`src/rtl/sumador_operand_loader_if.sv`:
```
// Bundle between the operand loader and its surroundings: board switches and
// button, adder feedback, and the registered operands/result going out.
interface sumador_operand_loader_if #(
    parameter int WIDTH = 3
);
    logic [WIDTH-1:0] iSw;
    logic             iSwCin;
    logic             iBtn;
    logic [WIDTH-1:0] iS;
    logic             iCout;
    logic [WIDTH-1:0] oA;
    logic [WIDTH-1:0] oB;
    logic             oCin;
    logic [WIDTH:0]   oResult;
    logic             oValid;
    logic [1:0]       oState;

    // Board/adder side: drives the raw inputs, observes the loader outputs.
    modport master (
        output iSw, iSwCin, iBtn, iS, iCout,
        input  oA, oB, oCin, oResult, oValid, oState
    );

    // Loader side.
    modport slave (
        input  iSw, iSwCin, iBtn, iS, iCout,
        output oA, oB, oCin, oResult, oValid, oState
    );
endinterface

```
`src/rtl/sumador_operand_loader.sv`:
```
// Operand loader for the 3-bit ripple adder: a debounced button steps through
// load A, load B/Cin, settle-and-capture, then show/clear.
module sumador_operand_loader #(
    parameter int WIDTH   = 3,
    parameter int DEB_CNT = 4
) (
    input  logic                     iClk,
    input  logic                     iRst_n,
    sumador_operand_loader_if.slave  bus
);

    localparam int CW = (DEB_CNT > 1) ? $clog2(DEB_CNT) : 1;
    localparam logic [CW-1:0] CNT_MAX = CW'(DEB_CNT - 1);

    typedef enum logic [1:0] {
        LOAD_A = 2'b00,
        LOAD_B = 2'b01,
        SETTLE = 2'b10,
        SHOW   = 2'b11
    } state_t;

    logic [1:0]       sync_q,   sync_d;
    logic [CW-1:0]    deb_cnt_q, deb_cnt_d;
    logic             stable_q, stable_d;
    logic             stable_prev_q;
    logic             press_s;

    state_t           state_q,  state_d;
    logic [WIDTH-1:0] a_q,      a_d;
    logic [WIDTH-1:0] b_q,      b_d;
    logic             cin_q,    cin_d;
    logic [WIDTH:0]   result_q, result_d;
    logic             valid_q,  valid_d;

    // Two-flop synchroniser shift for the raw button.
    always_comb begin
        sync_d = {sync_q[0], bus.iBtn};
    end

    // Debounce: a new synced level must persist DEB_CNT cycles before it is accepted.
    always_comb begin
        deb_cnt_d = deb_cnt_q;
        stable_d  = stable_q;
        if (sync_q[1] == stable_q) begin
            deb_cnt_d = {CW{1'b0}};
        end else if (deb_cnt_q == CNT_MAX) begin
            stable_d  = sync_q[1];
            deb_cnt_d = {CW{1'b0}};
        end else begin
            deb_cnt_d = deb_cnt_q + CW'(1);
        end
    end

    assign press_s = stable_q & ~stable_prev_q;

    // Button path registers.
    always_ff @(posedge iClk or negedge iRst_n) begin
        if (!iRst_n) begin
            sync_q        <= 2'b00;
            deb_cnt_q     <= {CW{1'b0}};
            stable_q      <= 1'b0;
            stable_prev_q <= 1'b0;
        end else begin
            sync_q        <= sync_d;
            deb_cnt_q     <= deb_cnt_d;
            stable_q      <= stable_d;
            stable_prev_q <= stable_q;
        end
    end

    // Sequencer next-state and registered-output updates.
    always_comb begin
        state_d  = state_q;
        a_d      = a_q;
        b_d      = b_q;
        cin_d    = cin_q;
        result_d = result_q;
        valid_d  = 1'b0;
        case (state_q)
            LOAD_A: begin
                if (press_s) begin
                    a_d     = bus.iSw;
                    state_d = LOAD_B;
                end else begin
                    state_d = LOAD_A;
                end
            end
            LOAD_B: begin
                if (press_s) begin
                    b_d     = bus.iSw;
                    cin_d   = bus.iSwCin;
                    state_d = SETTLE;
                end else begin
                    state_d = LOAD_B;
                end
            end
            SETTLE: begin
                // Operands have been on the adder inputs for a whole cycle by now.
                result_d = {bus.iCout, bus.iS};
                valid_d  = 1'b1;
                state_d  = SHOW;
            end
            SHOW: begin
                if (press_s) begin
                    a_d      = {WIDTH{1'b0}};
                    b_d      = {WIDTH{1'b0}};
                    cin_d    = 1'b0;
                    result_d = {(WIDTH+1){1'b0}};
                    state_d  = LOAD_A;
                end else begin
                    state_d = SHOW;
                end
            end
            default: begin
                a_d      = {WIDTH{1'b0}};
                b_d      = {WIDTH{1'b0}};
                cin_d    = 1'b0;
                result_d = {(WIDTH+1){1'b0}};
                state_d  = LOAD_A;
            end
        endcase
    end

    // Sequencer state and output registers.
    always_ff @(posedge iClk or negedge iRst_n) begin
        if (!iRst_n) begin
            state_q  <= LOAD_A;
            a_q      <= {WIDTH{1'b0}};
            b_q      <= {WIDTH{1'b0}};
            cin_q    <= 1'b0;
            result_q <= {(WIDTH+1){1'b0}};
            valid_q  <= 1'b0;
        end else begin
            state_q  <= state_d;
            a_q      <= a_d;
            b_q      <= b_d;
            cin_q    <= cin_d;
            result_q <= result_d;
            valid_q  <= valid_d;
        end
    end

    assign bus.oA      = a_q;
    assign bus.oB      = b_q;
    assign bus.oCin    = cin_q;
    assign bus.oResult = result_q;
    assign bus.oValid  = valid_q;
    assign bus.oState  = state_q;

endmodule

```
`src/flat_wrapper.sv`:
```
// flat-port wrapper written by rule: the top's interface ports become plain ports
module sumador_operand_loader_flat 
#(
    parameter int WIDTH   = 3,
    parameter int DEB_CNT = 4
)
  (iClk, iRst_n, bus_iSw, bus_iSwCin, bus_iBtn, bus_iS, bus_iCout, bus_oA, bus_oB, bus_oCin, bus_oResult, bus_oValid, bus_oState);
  sumador_operand_loader_if #(.WIDTH(WIDTH)) bus_i ();
  input  logic iClk;
  input  logic iRst_n;
  input wire logic [$bits(bus_i.iSw)-1:0] bus_iSw;
  input wire logic [$bits(bus_i.iSwCin)-1:0] bus_iSwCin;
  input wire logic [$bits(bus_i.iBtn)-1:0] bus_iBtn;
  input wire logic [$bits(bus_i.iS)-1:0] bus_iS;
  input wire logic [$bits(bus_i.iCout)-1:0] bus_iCout;
  output wire logic [$bits(bus_i.oA)-1:0] bus_oA;
  output wire logic [$bits(bus_i.oB)-1:0] bus_oB;
  output wire logic [$bits(bus_i.oCin)-1:0] bus_oCin;
  output wire logic [$bits(bus_i.oResult)-1:0] bus_oResult;
  output wire logic [$bits(bus_i.oValid)-1:0] bus_oValid;
  output wire logic [$bits(bus_i.oState)-1:0] bus_oState;
  assign bus_i.iSw = bus_iSw;
  assign bus_i.iSwCin = bus_iSwCin;
  assign bus_i.iBtn = bus_iBtn;
  assign bus_i.iS = bus_iS;
  assign bus_i.iCout = bus_iCout;
  assign bus_oA = bus_i.oA;
  assign bus_oB = bus_i.oB;
  assign bus_oCin = bus_i.oCin;
  assign bus_oResult = bus_i.oResult;
  assign bus_oValid = bus_i.oValid;
  assign bus_oState = bus_i.oState;
  sumador_operand_loader #(.WIDTH(WIDTH), .DEB_CNT(DEB_CNT)) u_core (.iClk(iClk), .iRst_n(iRst_n), .bus(bus_i));
endmodule
```
`config.mk`:
```
export PLATFORM = ihp-sg13g2
export DESIGN_NAME = sumador_operand_loader_flat
export DESIGN_NICKNAME = d
export VERILOG_FILES = /design/src/rtl/sumador_operand_loader_if.sv /design/src/rtl/sumador_operand_loader.sv /design/src/flat_wrapper.sv
export SDC_FILE = /design/constraint.sdc
export NUM_CORES = 1
export LEC_CHECK = 0
export ABC_AREA = 0
export CORE_AREA = 18 18 81 84
export CTS_CLUSTER_SIZE = 8
export DETAILED_ROUTE_END_ITERATION = 8
export DIE_AREA = 0 0 99 102
export DONT_BUFFER_PORTS = 1
export GPL_TIMING_DRIVEN = 0
export SLEW_MARGIN = 30
export SYNTH_ARGS = -nofsm -noshare
export SYNTH_HDL_FRONTEND = slang
export SYNTH_SLANG_ARGS = --single-unit
```
`constraint.sdc`:
```
create_clock -name iClk -period 0.8 [get_ports iClk]
set_input_delay 0.16 -clock iClk [delete_from_list [all_inputs] [get_ports iClk]]
set_output_delay 0.16 -clock iClk [all_outputs]
set_load 0.005 [all_outputs]
```
# Word-level counts from Yosys, hierarchy flattened

Cells that the tools add are included.

Register bits after elaboration: 20
ROM bits: 0
Output and inout bits: 14
Bits in latches: 0
Memories: 0
Bits in writable memories: 0

$mul: 0
Mux-type cells: 16
Magnitude comparators: 0
Div/mod/pow operators: 0
Bitwise logic cells: 3
Add/subtract/negate cells: 1
Equal/unequal tests: 8
Reduce and logical (&&, ||, !) cells: 8
Shift-type cells: 0

Operators with widths:

| kind                | number |
|---|---|
| $pmux 3 s2          | 2 |
| $mux 2              | 4 |
| $pmux 2 s4          | 1 |
| $pmux 4 s2          | 1 |
| $eq 2x2->1 const B  | 3 |
| $mux 3              | 2 |
| $ne 2x1->1 const B  | 3 |
| $reduce_and 3->1    | 2 |
| $reduce_bool 2->1   | 3 |
| $mux 1              | 4 |
| $mux 4              | 1 |
| $reduce_and 2->1    | 2 |
| $add 2x1->2 const B | 1 |
| $eq 2x1->1 const B  | 1 |
| $logic_not 2->1     | 1 |
| $not 1->1           | 2 |
| $pmux 1 s2          | 1 |
| $and 1x1->1         | 1 |
| $eq 1x1->1          | 1 |

# Logic depth before layout (Yosys ltp)

Gate-level depths: netlist of run 1.

Word-level depth: 4
Gate-level depth with buffers: 4
Depth with buffers taken out: 3

# Worst setup path before layout of run 1

No wires, ideal clock.

Path type: reg2reg
Start point: register u_core.stable_q
End point: register u_core.b_q[0] (netlist: u_core.bus.oB[0])
Arrival time: 0.619 ns
Buffers on the path: 0
Data required time: 0.682 ns
Cell stages (with the launch flop): 4
Path slack: 0.063 ns
Path through: dfrbpq_1 nor2b_2 nand2_2 mux2_1

Cells in the longest elaborated chain, start to end: 3
Elaborated cells on any way between the ends: 4
Classes of those cells: eq/ne: 2; bitwise: 1; reduce/logical: 1

RTL lines:

| what                                | RTL line                      | RTL |
|---|---|---|
| start, declared                     | sumador_operand_loader.sv:24  | `logic stable_q, stable_d;` |
| start signal, assigned              | sumador_operand_loader.sv:66  | `stable_q <= stable_d;` |
| $and 1x1->1 *                       | sumador_operand_loader.sv:54  | `assign press_s = stable_q & ~stable_prev_q;` |
| $ne 2x1->1 (no source line)         | --                            |  |
| $reduce_and 3->1 (no source line) * | --                            |  |
| end signal, assigned                | sumador_operand_loader.sv:129 | `b_q <= {WIDTH{1'b0}};` |
| end, declared                       | sumador_operand_loader.sv:30  | `logic [WIDTH-1:0] b_q, b_d;` |

Every way passes the cells marked *; elsewhere a longest branch is shown, timed or not.
A chain may end at the register's enable or synchronous reset.

# Final worst setup path of run 1

Start point: register u_core.state_q[0] (netlist: u_core.bus.oState[0])
End point: register u_core.a_q[2] (netlist: u_core.bus.oA[2])

Cells in the longest elaborated chain, start to end: 3
Elaborated cells on any way between the ends: 7
Classes of those cells: eq/ne: 3; mux: 1; reduce/logical: 3

RTL lines:

| what                                                                    | RTL line                      | RTL |
|---|---|---|
| start, declared                                                         | sumador_operand_loader.sv:28  | `state_t state_q, state_d;` |
| start signal, assigned                                                  | sumador_operand_loader.sv:134 | `state_q <= state_d;` |
| $eq 2x2->1 / $logic_not 2->1 (equally long branches)                    | sumador_operand_loader.sv:79  | `case (state_q)` |
| $ne 2x1->1 (no source line) / $reduce_bool 2->1 (equally long branches) | --                            |  |
| $reduce_and 3->1 (no source line)                                       | --                            |  |
| end signal, assigned                                                    | sumador_operand_loader.sv:128 | `a_q <= {WIDTH{1'b0}};` |
| end, declared                                                           | sumador_operand_loader.sv:29  | `logic [WIDTH-1:0] a_q, a_d;` |

Parallel ways exist; a longest one is shown, timed or not.

==> metrics.yaml, run 1 <==
clocking:
  cts-htree-levels: 2
  cts_sinks: 20
  cts_buffers: 5
  clockRootBuffer: "buf_2"
  clk_transition_reported_paths_ns: 0.06
  clockBufferDepth: 2
  clk_latency_ns: 0.19
  cts_tree: "done"
critical_path:
  critPathCaptureType: "flip-flop"
  worstSetupStartpointType: "flip-flop"
  critPathMaxFanout: 8
  rrSetupSlack_ns: 0.03
  cp.required_ns: 0.86
  crit_arrival_ns: 0.82
  worstReg2RegEnd: "u_core.bus.oA[2]$_DFFE_PN0P_"
  r2r_cells: 6
  path_class: "reg2reg"
  timing.critical_path.from: "u_core.bus.oState[0]$_DFF_PN0_"
  r2r-start: "u_core.bus.oState[0]$_DFF_PN0_"
die:
  die_w_microns: 99
  rows: 17
  ioPinCount: 25
  nWellTaps: 0
  initial_utilization_pct: 36.83
  core_area_sq_mm: 0.004010
  dieArea_sq_mm: 0.01010
  die_y_microns: 102
power:
  irDropWorstVdd_uv: 10780
  powerDensity_mw_per_mm2: 1988
  leakage_nw: 158.3
synthesis:
  synthSimpleGateAreaFrac_pct: 12.04
  synth_compound_area_share_pct: 8.961
  synth-seq-cells: 20
  syn_nets: 80
  yosysSeqAreaShare_pct: 66.34
  synth_xor_area_share_pct: 2.949
  syn_area_sq_mm: 0.001477
  ys_types: 17
  synth_comb_area_leader: "simple AND/OR/NAND/NOR gates"
  syn_area_per_cell_sq_um: 21.40
  syn_inst: 69
  yosysWarnings: 1
  synthMuxAreaShare_pct: 6.266
flow_run:
  cap_violations: 0
sta:
  tightest_slew_ns: 0.1357
  relSlewSlack_pct: 94.59
  min_period_ns: 0.7654
  min_period_over_period_pct: 95.67
  finalMaxSlewViolations: 0
  hold_viol: 0
  setup_viol_count_final: 0
  fin_skew_ns: 0.006905
  drv_fanout: 0
  fmax_mhz: 1307
cells_and_area:
  fin_util_pct: 41.58
  layout_common_cells: "dfrbpq_1, o21ai_1, nor2b_1"
  syn2layout_area_growth_pct: 12.90
  multi_input_area_sq_um: 459.0
  ff_latch_area_sq_um: 985.2
  nNetsFinal: 93
  n_fill_cell: 237
  antenna_cells: 0
  layout-drive-gt1-share_pct: 26.25
  final_area_sq_mm: 0.001667
  final_common_cell: "dfrbpq_1"
route:
  first_iter_violations: 48
  dr.max_layer_used: "Metal4"
  dr_total_vias: 513
  final_antenna_net_count: 0
  metal3WireLength_mm: 1.085
  viasPerCell: 6.413
  metal2_length_mm: 1.247
  drt-pass1-iter-count: 2
  drc_errors: 0
  metal4_length_microns: 19
  drt-wirelength-per-cell_microns: 29.40
  wl_mm: 2.352
global_route:
  overflow: 0
  grt_antenna_before_repair: 0
  grt_first_pass_wirelength_mm: 3.556
  grt_max_degree: 21
  grtUsageTotal_pct: 3.546
  grt_pass1_vias: 525
min_path:
  worstHoldPathType: "in2async"
run_status:
  outcome: "complete, no violations"
place:
  placed_area_sq_mm: 0.001491
  io_buffers: 0
  dpl.hpwl_mm: 1.707
  place_congestion: 0.4814
worst max path at each step:
stage / end / cells after the start
after detailed placement: u_core.bus.oResult[2]$_DFFE_PN0P_ / 5
after global routing: u_core.bus.oA[2]$_DFFE_PN0P_ / 6
final: u_core.bus.oA[2]$_DFFE_PN0P_ / 6
after CTS: u_core.bus.oResult[2]$_DFFE_PN0P_ / 5
after floorplan: u_core.bus.oB[0]$_DFFE_PN0P_ / 3
after global placement: u_core.bus.oCin$_DFFE_PN0P_ / 3
per-layer routing:
| layer | track usage [%] | vias up |
|---|---|---|
| Metal1 | - | 269 |
| Metal2 | 8.510 | 238 |
| Metal3 | 5.909 | 6 |
| Metal4 | 0 | 0 |
| Metal5 | 0 | - |
cell usage after synthesis (all sizes together):
| master | count | area share (%) |
|---|---|---|
| o21ai | 10 | 6.1 |
| a21oi | 1 | 0.61 |
| xnor2 | 3 | 2.9 |
| mux2 | 5 | 6.3 |
| nor3 | 1 | 0.61 |
| nand2 | 6 | 3.2 |
| inv | 5 | 1.8 |
| a22oi | 3 | 2.2 |
| nand2b | 1 | 0.61 |
| dfrbpq | 20 | 66 |
| nor2 | 2 | 0.98 |
| buf | 2 | 1.6 |
| nor2b | 10 | 6.6 |
sequential cells by signal (all words and copies together), names as in the netlist:
| register | cells |
|---|---|
| u_core.deb_cnt_q | 2 |
| u_core.bus.oValid | 1 |
| u_core.bus.oResult | 4 |
| u_core.stable_q | 1 |
| u_core.bus.oState | 2 |
| u_core.bus.oCin | 1 |
| u_core.bus.oA | 3 |
| u_core.bus.oB | 3 |
| u_core.stable_prev_q | 1 |
| u_core.sync_q | 2 |
cell families after synthesis:
| group | Yosys count |
|---|---|
| buf+inv | 7 |
| compound gates | 14 |
| simple gates | 20 |
| xor+xnor | 3 |
| mux | 5 |
| flops | 20 |
worst max-delay path: stages, from the launching register on:
cell and delay [ns]:
dfrbpq_2 0.21, buf_8 0.08, buf_8 0.08, nor2b_2 0.07
buf_8 0.10, o21ai_1 0.06, o21ai_1 0.05
stage by stage:
| stage | std cells | worst slack, ns | hold WS (ns) | power (mW) | setup TNS (ns) |
|---|---|---|---|---|---|
| after floorplan | 69 | 0.06291 | 0.1836 | 2.593 | 0 |
| after global routing | 80 | -0.01665 | 0.02810 | 3.500 | -0.02974 |
| after global placement | 69 | -0.03610 | 0.1853 | 2.736 | -0.1348 |
| final | 80 | 0.03463 | 0.06233 | 3.315 | 0 |
| after detailed placement | 71 | -0.1494 | 0.1872 | 2.786 | -1.249 |
| after CTS | 78 | 0.009001 | 0.05584 | 3.176 | 0 |
area by class of cell:
class / instances / area share [%]
plain buffers: 2 / 2.829
clock buffers: 5 / 2.720
inverters: 5 / 1.632
multi-input cells: 42 / 27.53
flip-flops and latches: 20 / 59.09
repair buffers: 6 / 6.202
power by group:
part	total [mW]	internal (mW)	switching (mW)
combinational	0.899	0.524	0.375
clock	0.321	0.124	0.197
sequential	2.09	1.90	0.192
what timing repair did:
action                                  4_1_cts  5_1_grt
hold buffers                                  1        0
gates cloned                                  0        0
endpoints found under the setup margin       13       11
setup buffers                                 1        2
hold endpoints to repair                      1        0
gates resized for setup                       8        6
pin swaps                                     1        2
Power figures use the tool's default switching activity.
==> run 2, diff against run 1 <==
- ABC_AREA: 0 -> 1
==> run 2 against run 1 <==
First-iteration DRC count fell by 13%. Non-clock buffer count rose by 8. Core utilization fell by 0.63 points. Sequential share of layout area rose by 0.91 points. Hold slack barely moved. Register-to-register slack barely moved. Flip-flop and latch count did not move. Maximum frequency rose by 0.93%. Synthesized cell count rose by 13%. Sequential power barely moved. Synthesized area fell by 1.6%. Critical path type unchanged.
==> metrics.yaml, run 2 <==
synthesis:
  synthMuxAreaShare_pct: 0  # -6.3 points
  synth_xor_area_share_pct: 0.9988  # -1.9 points
  syn_inst: 78  # +13%
  yosysSeqAreaShare_pct: 67.42  # +1.1 points
  ys_types: 14  # -3
  yosysWarnings: 1  # unchanged
  syn_area_per_cell_sq_um: 18.63  # -13%
  synth_top_area_share_pct: 67.42  # +1.1 points
  yosys-top-cells-area: "dfrbpq_1, nand2_1, nor2_1"
  synth_ff_type: "dfrbpq_1"
  synth_compound_area_share_pct: 3.121  # -5.8 points
  syn_nets: 89  # +11%
  netlist_top_cells_count: "nand2_1, dfrbpq_1, nor2_1, a21oi_1, nand3_1"
  syn_area_sq_mm: 0.001453  # -1.6%
  synth-seq-cells: 20  # unchanged
  yosysMostFrequentCell: "nand2_1"
  synth_area_leader_cell: "dfrbpq_1"
  synth_comb_area_leader: "simple AND/OR/NAND/NOR gates"
  synthSimpleGateAreaFrac_pct: 25.97  # +14 points
power:
  pwr-share-comb_pct: 21.3  # -5.8 points
  irDropWorstVdd_uv: 16210  # +50%
  leakage_nw: 154.5  # -2.3%
  p_total_mw: 3.065  # -7.5%
  p_int_mw: 2.293  # -10%
  seq_power_share_pct: 68.2  # +5.0 points
  p_switching_mw: 0.7720  # +0.99%
  powerDensity_mw_per_mm2: 1867  # -6.1%
  p_clk_share_pct: 10.5  # +0.8 points
  p_sw_share_pct: 25.19  # +2.1 points
sta:
  rsz0062_at_grt: "true"
  tightest_slew_ns: 0.1563  # +0.02058 ns
  fin_skew_ns: 0.006182  # -0.0007233 ns
  fmax_mhz: 1319  # +0.93%
  finalMaxSlewViolations: 0  # unchanged
  drv_fanout: 0  # unchanged
  finalSetupTns_ns: 0  # unchanged
  hold_viol: 0  # unchanged
  setup_viol_count_final: 0  # unchanged
  min_period_ns: 0.7583  # -0.007032 ns
  min_period_over_period_pct: 94.79  # -0.88 points
  relSlewSlack_pct: 93.77  # -0.82 points
critical_path:
  worst-path-buf-inv: 3  # unchanged
  path_class: "reg2reg"
  critical_path.max_stage_delay_ns: 0.22  # about the same
  rrSetupSlack_ns: 0.04  # about the same
  critPathMaxFanout: 4  # -4
  r2r-start: "u_core.stable_q$_DFFE_PN0P_"
  timing.critical_path.from: "u_core.stable_q$_DFFE_PN0P_"
  r2r_cells: 6  # unchanged
  path_cells: "inv_4 -> nor2_2 -> buf_1 -> buf_1 -> nand4_1 -> nand2_1"
  cp.required_ns: 0.87  # about the same
  crit_arrival_ns: 0.83  # about the same
  worstSetupStartpointType: "flip-flop"
  critPathTopFamily: "simple AND/OR/NAND/NOR gates"
  cp.depth: 6  # unchanged
  critPathCaptureType: "flip-flop"
  slowest_stage: "dfrbpq_2"
  path_common_cell: "buf_1"
cells_and_area:
  n_fill_cell: 252  # +6.3%
  antenna_cells: 0  # unchanged
  final_area_sq_mm: 0.001642  # -1.5%
  largest_register_ffs: 4  # unchanged
  layout-drive-gt1-share_pct: 16.16  # -10 points
  final_common_cell: "nand2_1"
  syn2layout_area_growth_pct: 12.98  # about the same
  nNetsFinal: 112  # +20%
  fin_util_pct: 40.95  # -0.63 points
  ff_latch_area_sq_um: 985.2  # unchanged
  fin_cells: 99  # +24%
  multi_input_area_sq_um: 440.9  # -4.0%
  layout_common_cells: "nand2_1, dfrbpq_1, buf_1"
place:
  place_congestion: 0.4956  # +2.9%
  io_buffers: 0  # unchanged
  placed_area_sq_mm: 0.001461  # -2.1%
  placed_cells: 79  # +11%
  dpl.hpwl_mm: 1.758  # +3.0%
clocking:
  cts_tree: "done"
  clk_transition_reported_paths_ns: 0.06  # about the same
  clockBufferDepth: 2  # unchanged
  cts_buffers: 5  # unchanged
  clk_latency_ns: 0.19  # about the same
  cts-htree-levels: 2  # unchanged
  cts_sinks: 20  # unchanged
  clockRootBuffer: "buf_2"
die:
  initial_utilization_pct: 36.24  # -0.59 points
  dieArea_sq_mm: 0.01010  # unchanged
  rows: 17  # unchanged
  die_w_microns: 99  # unchanged
  nWellTaps: 0  # unchanged
  die_y_microns: 102  # unchanged
  core_area_sq_mm: 0.004010  # unchanged
  ioPinCount: 25  # unchanged
global_route:
  grt_pass1_vias: 558  # +6.3%
  grt_max_degree: 21  # unchanged
  grt_antenna_before_repair: 0  # unchanged
  overflow: 0  # unchanged
  grtUsageTotal_pct: 3.786  # +0.24 points
  grt_first_pass_wirelength_mm: 3.816  # +7.3%
route:
  dr_total_vias: 586  # +14%
  drt-pass1-iter-count: 4  # +2
  metal4_length_microns: 32  # +68%
  metal2_length_mm: 1.401  # +12%
  wl_mm: 2.537  # +7.9%
  drt-wirelength-per-cell_microns: 25.63  # -13%
  viasPerCell: 5.919  # -7.7%
  first_iter_violations: 42  # -13%
  metal3WireLength_mm: 1.104  # +1.8%
  final_antenna_net_count: 0  # unchanged
  drc_errors: 0  # unchanged
min_path:
  worstHoldPathType: "in2async"
flow_run:
  cap_violations: 0  # unchanged
run_status:
  outcome: "complete, no violations"
## run 2: cell types whose count changed in the layout (fill, tap and decap cells not counted), sizes merged, moves of 2 or more
cell	change
a21oi	+4
xnor2	-2
a22oi	-3
nand2	+19
nor2b	-10
nand3	+5
o21ai	-10
buf	+8
nor2	+9
nand4	+3
mux2	-5
## run 2: metrics by stage
step	hold WS, ns	setup slack [ns]
after floorplan	0.1836	0.1210
after CTS	0.05873	0.01501
after detailed placement	0.1862	-0.02321
final	0.06229	0.04166
after global routing	0.03928	-0.02891
after global placement	0.1853	0.009883
## run 2: layout make-up
| class | instances | area share, % |
|---|---|---|
| flip-flops and latches | 20 | 60.00 |
| multi-input cells | 53 | 26.85 |
| repair buffers | 16 | 7.735 |
| clock buffers | 5 | 2.762 |
| inverters | 5 | 2.652 |
## run 2: worst paths after layout
check / end
max: u_core.bus.oA[0]$_DFFE_PN0P_
min: u_core.bus.oState[0]$_DFF_PN0_
max reg2reg: u_core.bus.oA[0]$_DFFE_PN0P_
min reg2reg: u_core.sync_q[1]$_DFF_PN0_
max in group asynchronous: u_core.deb_cnt_q[1]$_DFF_PN0_
min in group iClk: u_core.bus.oResult[2]$_DFFE_PN0P_
## run 2: worst reg2reg max path: cells and delay by family, from the launching register on
family / cells / stage delay, ns
and+or+nand+nor: 3 / 0.23
buffers and inverters: 3 / 0.20
DFF: 1 / 0.22
## run 2: power by group through the flow
stage	logic, mW	clock network [mW]	registers, mW
global route	0.764	0.379	2.13
floorplan	0.397	0	2.02
finish	0.654	0.322	2.09
detailed placement	0.489	0	2.10
global placement	0.466	0	2.09
CTS	0.504	0.333	2.10
## run 2: layer usage
| metal | up-vias | part of all wire (%) | GRT usage, % |
|---|---|---|---|
| Metal5 | - | 0 | 0 |
| Metal4 | 0 | 1.3 | 0 |
| Metal3 | 11 | 44 | 6.206 |
| Metal2 | 261 | 55 | 9.215 |
| Metal1 | 314 | - | - |
## run 2: logic make-up (layout without fill, tap and decap cells)
group	count (synthesis)	in the layout
and+or+nand+nor	47	47
DFF	20	20
AOI/OAI and AO/OA	5	5
buffers and inverters	5	26
xor gates and xnor gates	1	1
## run 2: repair_timing
action                                  4_1_cts  5_1_grt
endpoints found under the setup margin       12        9
pin swaps                                     1        4
cloned                                        0        0
hold endpoints to repair                      1        0
hold buffers                                  1        0
resized for setup                             4        3
setup buffers                                 0       14
